### src/rtl/inst_fetch_seq.sv
// Program counter and fetch sequencer: start/load, branch/jump, call/return through a
// circular return-address stack, stall, and halt/done signalling.
module inst_fetch_seq #(
  parameter int PC_W      = 10,
  parameter int RAS_DEPTH = 4,
  parameter int RAS_CNT_W = 3
) (
  input  logic                 Clk,
  input  logic                 Reset,
  input  logic                 Start,
  input  logic [PC_W-1:0]      StartAddr,
  input  logic                 Stall,
  input  logic                 Halt,
  input  logic                 Jump,
  input  logic                 BranchOnEq,
  input  logic                 BranchOnNe,
  input  logic                 ALU_Zflag,
  input  logic                 RelMode,
  input  logic [PC_W-1:0]      Target,
  input  logic                 Call,
  input  logic                 Ret,
  output logic [PC_W-1:0]      ProgCtr,
  output logic                 Running,
  output logic                 Done,
  output logic                 RasOverflow,
  output logic                 RasUnderflow,
  output logic [RAS_CNT_W-1:0] RasCount
);
  localparam int SP_W = $clog2(RAS_DEPTH);

  localparam logic [1:0] IDLE   = 2'd0;
  localparam logic [1:0] LOAD   = 2'd1;
  localparam logic [1:0] RUN    = 2'd2;
  localparam logic [1:0] HALTED = 2'd3;

  logic [1:0]      state;
  logic [PC_W-1:0] ras [RAS_DEPTH];
  logic [SP_W-1:0] sp, sp_dec;
  logic [PC_W-1:0] pc_inc, tgt, top;
  logic            ras_full, ras_empty, do_call, do_br;

  // sp points at the next free slot; wrapping it makes a full push overwrite the oldest entry
  assign sp_dec    = sp - SP_W'(1);
  assign top       = ras[sp_dec];
  assign pc_inc    = ProgCtr + PC_W'(1);
  // same-width add already gives sign-extended offset arithmetic modulo 2^PC_W
  assign tgt       = RelMode ? ProgCtr + Target : Target;
  assign ras_full  = (RasCount == RAS_CNT_W'(RAS_DEPTH));
  assign ras_empty = (RasCount == '0);
  assign do_call   = !Reset && !Start && (state == RUN) && !Halt && !Stall && !Ret && Call;
  assign do_br     = Jump || (BranchOnEq && ALU_Zflag) || (BranchOnNe && !ALU_Zflag);

  assign Running = (state == RUN);
  assign Done    = (state == HALTED);

  always_ff @(posedge Clk) begin
    if (do_call) ras[sp] <= pc_inc;
  end

  always_ff @(posedge Clk) begin
    if (Reset) begin
      state        <= IDLE;
      ProgCtr      <= '0;
      sp           <= '0;
      RasCount     <= '0;
      RasOverflow  <= 1'b0;
      RasUnderflow <= 1'b0;
    end else if (Start) begin
      state        <= LOAD;
      ProgCtr      <= StartAddr;
      sp           <= '0;
      RasCount     <= '0;
      RasOverflow  <= 1'b0;
      RasUnderflow <= 1'b0;
    end else begin
      case (state)
        LOAD: state <= RUN;
        RUN: begin
          if (Halt) begin
            state <= HALTED;
          end else if (!Stall) begin
            if (Ret) begin
              if (ras_empty) begin
                RasUnderflow <= 1'b1;
                state        <= HALTED;
              end else begin
                ProgCtr  <= top;
                sp       <= sp_dec;
                RasCount <= RasCount - RAS_CNT_W'(1);
              end
            end else if (Call) begin
              ProgCtr <= tgt;
              sp      <= sp + SP_W'(1);
              if (ras_full) RasOverflow <= 1'b1;
              else          RasCount    <= RasCount + RAS_CNT_W'(1);
            end else if (do_br) begin
              ProgCtr <= tgt;
            end else begin
              ProgCtr <= pc_inc;
            end
          end
        end
        default: ;
      endcase
    end
  end
endmodule

### config.mk
export PLATFORM = asap7
export DESIGN_NAME = inst_fetch_seq
export DESIGN_NICKNAME = d
export VERILOG_FILES = /design/src/rtl/inst_fetch_seq.sv
export SDC_FILE = /design/constraint.sdc
export NUM_CORES = 1
export LEC_CHECK = 0
export ABC_AREA = 1
export BUFFER_PORTS_ARGS = -buffer_cell BUFx3_ASAP7_75t_R
export CAP_MARGIN = 25
export CORE_ASPECT_RATIO = 0.6
export CORE_UTILIZATION = 55
export CORNER = WC
export CTS_BUF_LIST = BUFx16f_ASAP7_75t_R
export DETAILED_ROUTE_END_ITERATION = 10
export HOLD_SLACK_MARGIN = 3.0
export PLACE_DENSITY = 0.88
export SYNTH_ARGS = -nofsm -noshare
export SYNTH_HDL_FRONTEND = slang
export SYNTH_SLANG_ARGS = --single-unit
export TNS_END_PERCENT = 100
### constraint.sdc
# times in ps, capacitances in fF
create_clock -name Clk -period 480 [get_ports Clk]
set_input_delay 48 -clock Clk [delete_from_list [all_inputs] [get_ports Clk]]
set_output_delay 48 -clock Clk [all_outputs]
set_load 2 [all_outputs]
Yosys cells after proc, flatten, opt, wreduce, memory -nomap -nowiden --
Memories as Yosys holds them, arrays and structs flattened. Cells that the tools add are included.
Cells by class: multiplexer cells 24, bitwise operators 3, eq/ne operators 15, reductions and logical operators 29, add/sub/neg operators 6
Operator list (number):
- 10-bit two-way mux | 9
- 2-bit two-way mux | 7
- 3-bit two-way mux | 4
- 4-bit AND reduction | 3
- 6-bit AND reduction | 2
- 10-bit by 1-bit adder with 10-bit output (second input constant) | 1
- 10-bit adder | 1
- 5-bit AND reduction | 2
- 3-bit inequality test (second input constant) | 3
- 1-bit logical AND | 8
- 2-bit inequality test (second input constant) | 4
- 4-bit inequality test (second input constant) | 2
- 1-bit logical NOT | 6
- 2-bit nonzero test | 3
- 2-bit == test (second input constant) | 2
- 4-bit by 3-bit inequality test with 1-bit output (second input constant) | 1
- 2-bit one-hot mux with 2 select lines | 1
- 3-bit by 1-bit adder with 3-bit output (second input constant) | 1
- 3-bit == test (second input constant) | 1
- 3-bit logical NOT | 1
- 1-bit two-way mux | 3
- 3-bit by 2-bit inequality test with 1-bit output (second input constant) | 1
- 1-bit NOT | 3
- 3-bit nonzero test | 1
- 6 further kinds | 7
Storage, ports and cells: input bits 32, memories kept 1, output and inout bits 17, word-level logic and storage cells 85, memory bits (writable) 40, register bits after elaboration 19
Memories:
- ras | words 4, bits a word 10, read ports 1, clocked after memory_dff 0, wr ports 1, line 37 | logic [PC_W-1:0] ras [RAS_DEPTH];

Longest topological paths before layout --
Gate-level depths: netlist (run 1).
depth after elaboration 10, gate-level depth with buffers 14, mapped depth without buffers 13

Worst setup path after synthesis (run 1) --
OpenSTA, ideal clock, no wires.
kind register -> register, from register ProgCtr[0], to register ProgCtr[6], required time 450.1 ps, path slack 11.3 ps, arrival 438.8 ps, path buffers 1, period minus slack after synthesis 468.7 ps, stages on the path, launching flop included 15, path through DFFHQNx1 -> BUFx12f -> INVx4 -> NAND2x1 -> INVx1 -> FAx1 -> INVx1 -> NAND3x1 -> AND2x2 -> OAI21x1 -> AOI21x1 -> OAI21x1 -> AOI21x1 -> OAI21x1 -> AOI21x1
On the way: word-level cells in the longest chain between the ends 9
RTL lines:
- from (decl) | line 22 | output logic [PC_W-1:0] ProgCtr,
- from (signal assigned) | line 70 | ProgCtr <= StartAddr;
- from (signal assigned) | line 87 | ProgCtr <= top;
- from (signal assigned) | line 92 | ProgCtr <= tgt;
- 10-bit adder | line 47 | assign tgt = RelMode ? ProgCtr + Target : Target;
- 10-bit two-way mux | line 47
- 10-bit two-way mux | line 96 | end else if (do_br) begin
- 10-bit two-way mux * | line 91 | end else if (Call) begin
- 10-bit two-way mux * | line 82 | if (Ret) begin
- 10-bit two-way mux * | line 81 | end else if (!Stall) begin
- 10-bit two-way mux * | line 79 | if (Halt) begin
- 10-bit two-way mux * | line 76 | case (state)
- 10-bit two-way mux * | line 68 | end else if (Start) begin
Mark *: on every way between the ends. The rest lies on a longest branch, timed or not. The select of a mux whose other input is x is not followed. A chain may end at the register's enable or synchronous reset.

Worst setup path after layout (run 1) --
from register ProgCtr[0], to register ProgCtr[7]
Same word-level chain as after synthesis.

==> results of run 1 <==
==> tightest hold or removal path, stage by stage <==
cell     delay [ps]
BUFx3            22
AOI22x1          14
AOI21x1          15
==> kinds of logic after synthesis <==
logic type,Yosys count
buffers and inverters,113
adder cells (fa/ha/maj),2
flip-flops,59
XOR/XNOR,16
AO/OA/AOI/OAI,169
AND/OR/NAND/NOR,128
==> worst paths after layout <==
path,start,endpoint,slack (ps)
setup / recovery,ProgCtr[0],ProgCtr[7],12
hold / removal,StartAddr[4],ProgCtr[4],19
setup reg to reg,ProgCtr[0],ProgCtr[7],12
hold reg to reg,ras[3][7],ras[3][7],97
==> final cells by class <==
cell class	count	area, sq um
Clock buffer	9	2.887
Inverter	92	4.359
Multi-Input combinational cell	315	33.74
Clock inverter	7	0.4374
Tap cell	56	1.633
Fill cell	490	33.55
Sequential cell	59	17.20
Timing Repair Buffer	64	5.395
==> power by group through the flow <==
stage,logic (uW),clock network [uW],registers [uW]
after global placement,52.5,0,124
after CTS,53.6,158,121
final,54.3,157,121
after floorplan,42.2,0,123
after detailed placement,53.3,0,124
after global routing,56.5,162,121
==> metal layers <==
metal / up-vias / track usage, % / routed length (microns)
M1: 1700 / - / -
M7: - / 0 / 0
M3: 325 / 18.29 / 539
M2: 2347 / 24.02 / 451
M6: 0 / 0 / 0
M4: 38 / 3.643 / 157
M5: 2 / 2.683 / 36
==> state kept, by name, summed over array words and instances, names as in the netlist <==
name          flops
ProgCtr          10
RasCount          3
RasOverflow       1
RasUnderflow      1
ras              40
sp                2
state             2
==> stage by stage <==
step                cells  instance area, sq um
floorplan             487                 57.31
global placement      585                 62.17
detailed placement    585                 62.17
CTS                   601                 65.49
global route          602                 65.65
finish                602                 65.65
==> placed cells by master (no fill, tap or decap), types with 2 or more instances in the layout <==
cell,synthesis,layout
NAND2x2,1,2
INVx2,11,15
AND3x1,29,29
NAND3x1,2,2
BUFx16f,0,9
NAND2x1,29,28
AO221x1,5,5
AOI22x1,4,4
NAND3x2,2,2
BUFx2,15,14
OA21x2,26,26
INVx1,77,77
XOR2x2,12,12
AO22x1,13,13
AO21x1,62,62
OR2x2,2,2
AND3x2,2,2
OAI21x1,22,22
NOR2x1,38,38
DFFHQNx1,59,59
AOI221x1,2,2
AND2x4,2,2
OA211x2,3,3
AOI21x1,30,30
AND2x2,11,11
XNOR2x2,3,3
NOR2x2,3,3
BUFx3,2,50
INVx3,2,5
OR3x1,2,2
==> what timing repair did <==
action | CTS | global route
hold buffers | 0 | 0
setup buffers | 0 | 1
setup endpoints to repair | 0 | 4
resized for setup | 0 | 3
==> summary.md, run 1 <==
| Metric | Value |
|---|---|
| Adder-Cell Fraction of Synth Area | less than 1% |
| Fin. Hold Viols | 0 |
| Max-cap viol count | 0 |
| Nets | ~570 |
| Synth area leader | DFFHQNx1 |
| Die area | around 150 sq um |
| CP startpoint kind | flip-flop |
| Crit path depth | 10 |
| Async set-reset flop share out of synthesis | 0% |
| Yosys warning count | 1 |
| CTS max path bufs | 2 |
| # setup viols final | 0 |
| Max Slew Vio Count | 0 |
| WHS | roughly 19 ps |
| Top delay family on crit path | simple AND/OR/NAND/NOR gates |
| Post-synthesis cell count | a little under 500 |
| Share of the synthesized area in the top cell type | 30.02% |
| Worst reg2reg path depth | 10 |
| Vias | roughly 4400 |
| Starting Density | 57.78% |
| Worst path max stage delay | ~93 ps |
| CTS Root Cell | BUFx16f |
| Peak VDD IR | around 2100 uV |
| Clock skew | about 4.5 ps |
| Crit path cell chain | BUFx3 > NOR2x2 > NAND3x2 > NOR2x2 > NAND3x2 > XOR2x2 > AO21x1 > AOI21x1 > OAI21x1 > AOI21x1 |
| Register area share after synthesis | about 30% |
| H-tree levels | 3 |
| Port Buffers | 48 |
| Largest family of logic cells by synthesized area | compound AO/OA/AOI/OAI gates |
| Clock sink count | 59 |
| N_diodes | 0 |
| CORE AREA | 99.20 sq um |
| Buf/Inv on CP | 1 |
| Synth top area cells | DFFHQNx1 (30%), AO21x1 (9.5%), AOI21x1 (6.1%) |
| Synth Flop Type | DFFHQNx1 |
| Tmin final | 467.7 ps |
| Global-route usage over all layers | between 9 and 10% |
| Outcome | completed |
| Vias in the first global route | a little over 4000 |
| Logic pwr share | 16.3% |
| Top-count cell post-synth | INVx1 |
| Leakage | around 0.85 uW |
| Sw power | about 86 uW |
| PwrDens | 5071 nW/um^2 |
| WL/cell | approximately 2 microns |
| RSZ-0062 raised after global routing | no |
| Largest net degree at the start of global routing | 19 |
| Post-synthesis compound-gate area fraction | between 30% and 40% |
| Final worst-path setup slack | between 10 and 15 ps |
| Ratio of cells with drive above 1 in the final layout | between 30% and 40% |
| DRT antenna net count | 0 |
| Worst Path Required | 520 ps |
| Hold depth | 3 |
| Critical Path End Type | flip-flop |
| Synth unique cells | 43 |
| FP Rows | 28 |
| Router iterations before antenna repair | 4 |
| Avg Cell Area, Syn | approximately 0.12 sq um |
| Internal power | between 200 and 250 uW |
| CTS Buf Count | 9 |
| CTS tree | built |
| Mapped Nets | 520 |
| Pre-CTS WS | between 3 and 4 ps |
| Vias per std cell | around 7.3 |
| Tcrit/Tclk final | approximately 100% |
| Worst slew pin tran | ~190 ps |
| Global placer's final weighted congestion | ~0.54 |
| Seq pwr share | a little over a third |
| Residual DRC count | 0 |
| Data arrival time of the critical path | around 500 ps |
| Max-slew headroom | about two fifths |
| I/O pin total | 49 |
| Clock latency on the worst-skew pair | 65 ps |
| Post-DP HPWL | ~910 microns |
| Simple logic cell fraction of the synthesized area | 22.03% |
| CP max FO | 8 |
| Hold Path Class | in -> reg |
| Kind of critical path | reg -> reg |
| F_max | about 2.1 GHz |
| PnR Total Power | 332.9 uW |
| Setup TNS Final | 0 ps |
| Die width | approximately 15 microns |
| Cell area after synthesis | approximately 57 sq um |
| CP max stage cell | DFFHQNx1 |
| Register bit total from synthesis | 59 |
| Chip height | ~10 microns |
| Xor and xnor area share after synthesis | 4.503% |
| Switching Share | between 20% and 30% |
| Final wirelength | roughly 1200 microns |
| Initial DRC count | 65 |
| Grt ovf | 0 |
| Clk pwr share | approximately 47% |
| Synthesis-to-finish area growth | 14.55% |
| Finished Core Util | ~66% |
| First-pass GRT wire length | 1914 microns |
| Clock transition at path regs | between 10 and 15 ps |
| List of most frequent post-synthesis cells | INVx1 (77), AO21x1 (62), DFFHQNx1 (59), NOR2x1 (38), AOI21x1 (30) |
No activity file was read; power rests on OpenSTA's default activity.
==> run 2: changes to the inputs <==
--- a/config.mk
+++ b/config.mk
@@ -9,6 +9,7 @@
 export BUFFER_PORTS_ARGS = -buffer_cell BUFx3_ASAP7_75t_R
 export CAP_MARGIN = 25
 export CORE_ASPECT_RATIO = 0.6
+export CORE_MARGIN = 1.2
 export CORE_UTILIZATION = 55
 export CORNER = WC
 export CTS_BUF_LIST = BUFx16f_ASAP7_75t_R
==> constraint.sdc (replaced) <==
# times in ps, capacitances in fF
create_clock -name Clk -period 480 [get_ports Clk]
set_input_delay 48 -clock Clk [delete_from_list [all_inputs] [get_ports Clk]]
set_output_delay 48 -clock Clk [all_outputs]
set_load 5 [all_outputs]
==> run 2 against run 1 <==
Net effect: core utilization up 0.41 points; fmax hardly changed; count of clock-buffer cells in the layout increased by 1; wire length stayed put; total power rose by 3.7%.
==> summary.md, run 2 (synthesis results as in run 1) <==
| Metric | Value |
|---|---|
| Outcome | completed |
| Critical Path End Type | flip-flop |
| Final wirelength | 1185 microns |
| WL/cell | about 2.0 microns |
| CP startpoint kind | flip-flop |
| Pre-CTS WS | 1.109 ps |
| Hold Buf Count CTS | 0 |
| Router iterations before antenna repair | 3 |
| Grt ovf | 0 |
| F_max | between 2 and 2.5 GHz |
| M2 Use GR | a little under a quarter |
| CTS Buf Count | 9 |
| Worst path max stage delay | slightly above 90 ps |
| Crit path cell chain | BUFx3 > NOR2x2 > NAND3x2 > NOR2x2 > NAND3x2 > XOR2x2 > AO21x1 > AOI21x1 > OAI21x1 > AOI21x1 |
| Max-slew headroom | between 30% and 40% |
| Fin. Hold Viols | 0 |
| PnR Total Power | 345.3 uW |
| Clock transition at path regs | between 10 and 15 ps |
| Vias | between 4000 and 5000 |
| Worst reg2reg path depth | 10 |
| Kind of critical path | reg -> reg |
| Grt peak-use layer | M2 |
| Worst Path Required | around 520 ps |
| Tcrit/Tclk final | between 90% and 100% |
| Setup TNS Final | 0 ps |
| Largest net degree at the start of global routing | 23 |
| Initial DRC count | 44 |
| # setup viols final | 0 |
| I/O pin total | 49 |
| Leakage | 0.8537 uW |
| Max Slew Vio Count | 0 |
| H-tree levels | 3 |
| RSZ-0062 raised after global routing | yes |
| Chip height | ~10 microns |
| Finished Core Util | between 60% and 70% |
| Starting Density | between 50% and 60% |
| Residual DRC count | 0 |
| R2R Path End | ProgCtr[7] |
| CP startpoint | ProgCtr[0] |
| Tmin final | around 470 ps |
| Hold Path Class | in -> reg |
| Clock latency on the worst-skew pair | between 60 and 70 ps |
| Nets | approximately 580 |
| Vias in the first global route | just over 4000 |
| Global-route usage over all layers | under 10% |
| FP Rows | 28 |
| Die width | ~16 microns |
| Clock skew | 5.043 ps |
| Max-cap viol count | 0 |
| Fillers | between 400 and 500 |
| Data arrival time of the critical path | between 500 and 600 ps |
| Max reg flops | 40 |
| Peak VDD IR | between 2000 and 3000 uV |
| N_diodes | 0 |
| CP max stage cell | DFFHQNx1 |
| DRT antenna net count | 0 |
| Biggest register | ras |
| First-pass GRT wire length | between 1500 and 2000 microns |
| Largest regs | ras x40, ProgCtr x10, RasCount x3 |
| Clock sink count | 59 |
| Synthesis-to-finish area growth | 15.26% |
| CTS max path bufs | 2 |
| CORE AREA | 99.20 sq um |
| Vias per std cell | a little over 7 |
| Ratio of cells with drive above 1 in the final layout | approximately 31% |
| Worst slew pin tran | just under 200 ps |
| M3 usage | 16.58% |
| GRT M4 Usage | under 10% |
| CTS Root Cell | BUFx16f |
| Register area | 17.20 sq um |
| PwrDens | about 5200 nW/um^2 |
| Hold Path Origin | StartAddr[4] |
| WHS | around 19 ps |
| Port Buffers | between 40 and 50 |
| Most frequent cells in the layout | INVx1 (77), AO21x1 (62), DFFHQNx1 (59) |
| CTS tree | built |
| CP max FO | 8 |
| R2r setup slk | around 12 ps |
| Area of the multi-input gates | around 34 sq um |
| Most common cell after layout, fill and taps aside | INVx1 |
| Die area | 160.6 sq um |
| Reg2reg start | ProgCtr[0] |
| Post-DP HPWL | 913.3 microns |
| Worst Setup EP | ProgCtr[7] |
| Final worst-path setup slack | 12.28 ps |
| Global placer's final weighted congestion | approximately 0.58 |
## run 2: changes by cell type in the layout (fill, tap and decap cells not counted)
| cell | before | now |
|---|---|---|
| BUFx2 | 14 | 17 |
| INVx3 | 5 | 4 |
| INVx2 | 15 | 14 |
| BUFx16f | 9 | 10 |
## run 2: where the power goes
| group | switching (uW) | internal, uW | leakage, uW |
|---|---|---|---|
| Combinational | 31.6 | 24.2 | 0.619 |
| Sequential | 2.44 | 119 | 0.160 |
| Clock | 54.0 | 114 | 0.0750 |
## run 2: stage by stage
step | std cells | cell area, sq um
2_1_floorplan | 487 | 57.31
3_3_place_gp | 585 | 62.17
3_5_place_dp | 585 | 62.17
4_1_cts | 601 | 65.77
5_1_grt | 604 | 66.06
6_report | 604 | 66.06
## run 2: worst min path at each step
| stage | endpoint | slack, ps | cells past startpoint |
|---|---|---|---|
| after floorplan | ProgCtr[4] | 58 | 2 |
| after global placement | ProgCtr[4] | 84 | 3 |
| after detailed placement | ProgCtr[4] | 87 | 3 |
| after CTS | ProgCtr[4] | 18 | 3 |
| after global routing | ProgCtr[4] | 19 | 3 |
| final | ProgCtr[4] | 19 | 3 |
## run 2: worst max-delay path, delay by kind of cell, from the launching register on
kind                   cells  cell delay [ps]
buffers and inverters      1               51
AND/OR/NAND/NOR            4              136
XOR/XNOR                   1               59
AO/OA/AOI/OAI              4              101
flip-flops                 1               94
## run 2: per-layer routing
layer  routed length [microns]  vias up
M1                           -     1705
M2                         471     2306
M3                         530      329
M4                         158       28
M5                          26        0
M6                           0        0
M7                           0        -
## run 2: repair_timing
| item | CTS | global route |
|---|---|---|
| setup endpoints to repair | 1 | 3 |
| pin swaps | 1 | 4 |
| resized for setup | 0 | 2 |
| endpoints found under the hold margin | 0 | 0 |
| setup buffers | 1 | 3 |
## run 2: layout make-up
class | instances | area share [%]
clock buffers | 10 | 4.855
clock inverters | 5 | 0.4855
inverters | 92 | 6.577
multi-input cells | 315 | 51.07
flip-flops and latches | 59 | 26.04
well taps | 56 | 2.472
repair buffers | 67 | 8.497
==> run 3: changes to the inputs <==
--- a/config.mk
+++ b/config.mk
@@ -10,12 +10,11 @@
 export CAP_MARGIN = 25
 export CORE_ASPECT_RATIO = 0.6
 export CORE_MARGIN = 1.2
-export CORE_UTILIZATION = 55
+export CORE_UTILIZATION = 60
 export CORNER = WC
-export CTS_BUF_LIST = BUFx16f_ASAP7_75t_R
 export DETAILED_ROUTE_END_ITERATION = 10
 export HOLD_SLACK_MARGIN = 3.0
-export PLACE_DENSITY = 0.88
+export PLACE_DENSITY = 0.94
 export SYNTH_ARGS = -nofsm -noshare
 export SYNTH_HDL_FRONTEND = slang
 export SYNTH_SLANG_ARGS = --single-unit
==> constraint.sdc (replaced) <==
# times in ps, capacitances in fF
create_clock -name Clk -period 480 [get_ports Clk]
set_input_delay 24 -clock Clk [delete_from_list [all_inputs] [get_ports Clk]]
set_output_delay 24 -clock Clk [all_outputs]
set_load 5 [all_outputs]
==> run 3 against run 2 <==
Net effect: combinational power up 4.6%; count of clock-buffer cells in the layout up 5; sequential share of layout area down 0.10 points; critical path type unchanged; critical endpoint is now ProgCtr[6]; wire length up 3.0%; setup slack worse by 6.3 ps; die area down 6.8%; via count up 3.1%; first-iteration DRC count up 48%; critical path depth up 3.
==> summary.md, run 3 (synthesis results as in run 1) <==
| Metric | Value |
|---|---|
| Outcome | completed |
| Worst slew pin tran | 193.0 ps |
| DP Cell Count | roughly 580 |
| Top delay family on crit path | compound AO/OA/AOI/OAI gates |
| RSZ-0062 raised after global routing | yes |
| Critical Path End Type | flip-flop |
| Max-slew headroom | around two fifths |
| Leakage | between 0.8 and 0.9 uW |
| CTS max path bufs | 2 |
| Starting Density | ~63% |
| PwrDens | around 4400 nW/um^2 |
| CTS Buf Count | 9 |
| Max reg flops | 40 |
| Ratio of cells with drive above 1 in the final layout | between 30 and 40% |
| WL/cell | around 2.0 microns |
| Reg2reg start | ProgCtr[0] |
| Worst path max stage delay | ~100 ps |
| Pre-CTS WS | between 2 and 3 ps |
| Clock latency on the worst-skew pair | ~90 ps |
| Setup TNS Final | 0 ps |
| Vias in the first global route | 4149 |
| Port Buffers | between 40 and 50 |
| CP max stage cell | DFFHQNx1 |
| Worst reg2reg path depth | 13 |
| Vias | ~4500 |
| CP max FO | 3 |
| Hold Path Origin | Target[7] |
| Data arrival time of the critical path | about 540 ps |
| Router iterations before antenna repair | 2 |
| Grt ovf | 0 |
| R2r setup slk | between 5 and 6 ps |
| Post-DP HPWL | 913.1 microns |
| Final cell count without fillers | 624 |
| Fillers | roughly 390 |
| Die area | 149.7 sq um |
| Initial DRC count | 65 |
| Kind of critical path | reg -> reg |
| Max-cap viol count | 0 |
| Residual DRC count | 0 |
| CTS tree | built |
| Final worst-path setup slack | between 5 and 6 ps |
| Fin. Hold Viols | 0 |
| Vias per std cell | between 7 and 8 |
| Global-route usage over all layers | 10.23% |
| Nets | approximately 600 |
| Synthesis-to-finish area growth | 15.72% |
| Max Slew Vio Count | 0 |
| H-tree levels | 3 |
| Clock skew | between 5 and 6 ps |
| Largest net degree at the start of global routing | 23 |
| Tmin final | between 400 and 500 ps |
| Buf/Inv on CP | 3 |
| Largest regs | ras x40, ProgCtr x10, RasCount x3 |
| CORE AREA | around 90 sq um |
| F_max | around 2.1 GHz |
| Most frequent cells in the layout | INVx1 (76), AO21x1 (62), DFFHQNx1 (59) |
| CTS Root Cell | BUFx4 |
| Most common cell after layout, fill and taps aside | INVx1 |
| Crit path cell chain | INVx4 > NAND2x2 > INVx2 > FAx1 > INVx1 > NAND3x1 > AND2x2 > OAI21x1 > AOI21x1 > OAI21x1 > AOI21x1 > OAI21x1 > AOI21x1 |
| Chip height | ~10 microns |
| Clock transition at path regs | ~31 ps |
| R2R Path End | ProgCtr[6] |
| Tcrit/Tclk final | a little over nine tenths |
| FP Rows | 27 |
| Hold depth | 5 |
| WHS | between 7 and 8 ps |
| Biggest register | ras |
| # setup viols final | 0 |
| Finished Core Util | roughly 73% |
| Worst Path Required | 548 ps |
| Peak VDD IR | 1626 uV |
| CP startpoint kind | flip-flop |
| Hold Path Class | in -> reg |
| First-pass GRT wire length | slightly below 2000 microns |
| Die width | between 15 and 20 microns |
| DRT antenna net count | 0 |
| Final wirelength | between 1000 and 1500 microns |
| N_diodes | 0 |
| Clock sink count | a little under 60 |
| Global placer's final weighted congestion | between 0.5 and 0.6 |
| I/O pin total | 49 |
| Hold endpoint | ProgCtr[7] |
-- run 3: worst register-to-register path, delay by kind of cell, from the launching register on --
kind	cells	stage delay [ps]
AOI/OAI and AO/OA	6	133
and+or+nand+nor	3	103
buffers and inverters	3	68
adders and majority gates	1	45
DFF	1	104
-- run 3: cell type report --
cell class / instances / area, sq um / share of cell area [%]
multi-input cells: 315 / 33.74 / 50.87
repair buffers: 88 / 7.203 / 10.86
clock inverters: 1 / 0.07290 / 0.1099
clock buffers: 15 / 2.158 / 3.253
flip-flops and latches: 59 / 17.20 / 25.94
inverters: 92 / 4.374 / 6.595
well taps: 54 / 1.575 / 2.374
-- run 3: what timing repair did --
action                                 CTS  global route
setup buffers                            0             5
endpoints found under the hold margin   12             0
pin swaps                                0             6
setup endpoints to repair                1             3
resized for setup                        1             4
hold buffers                            22             0
-- run 3: through the flow --
stage | instance area (sq um) | total power, uW
3_3_place_gp | 61.97 | 177.7
3_5_place_dp | 61.97 | 178.6
6_report | 66.32 | 289.6
2_1_floorplan | 57.31 | 167.4
4_1_cts | 65.81 | 288.1
5_1_grt | 66.32 | 295.7
-- run 3: power by group --
| group | total, uW | internal, uW | switching [uW] | leakage [uW] |
|---|---|---|---|---|
| sequential | 120 | 117 | 2.56 | 0.160 |
| combinational | 59.0 | 26.0 | 32.3 | 0.643 |
| clock | 111 | 68.2 | 42.9 | 0.0414 |
-- run 3: worst max path at each step --
stage | startpoint | to | slack, ps | cells past startpoint
after global routing | ProgCtr[0] | ProgCtr[6] | -4 | 13
final | ProgCtr[0] | ProgCtr[6] | 6 | 13
after detailed placement | ProgCtr[0] | ProgCtr[7] | 3 | 10
after global placement | ProgCtr[0] | ProgCtr[7] | 12 | 10
after floorplan | ProgCtr[0] | ProgCtr[6] | 4 | 14
after CTS | ProgCtr[0] | ProgCtr[6] | 2 | 13
-- run 3: layer usage --
layer  track usage [%]  routed length [microns]
M2               24.21                      465
M4               3.162                      166
M3               20.07                      565
M6                   0                        0
M7                   0                        0
M5               2.083                       22
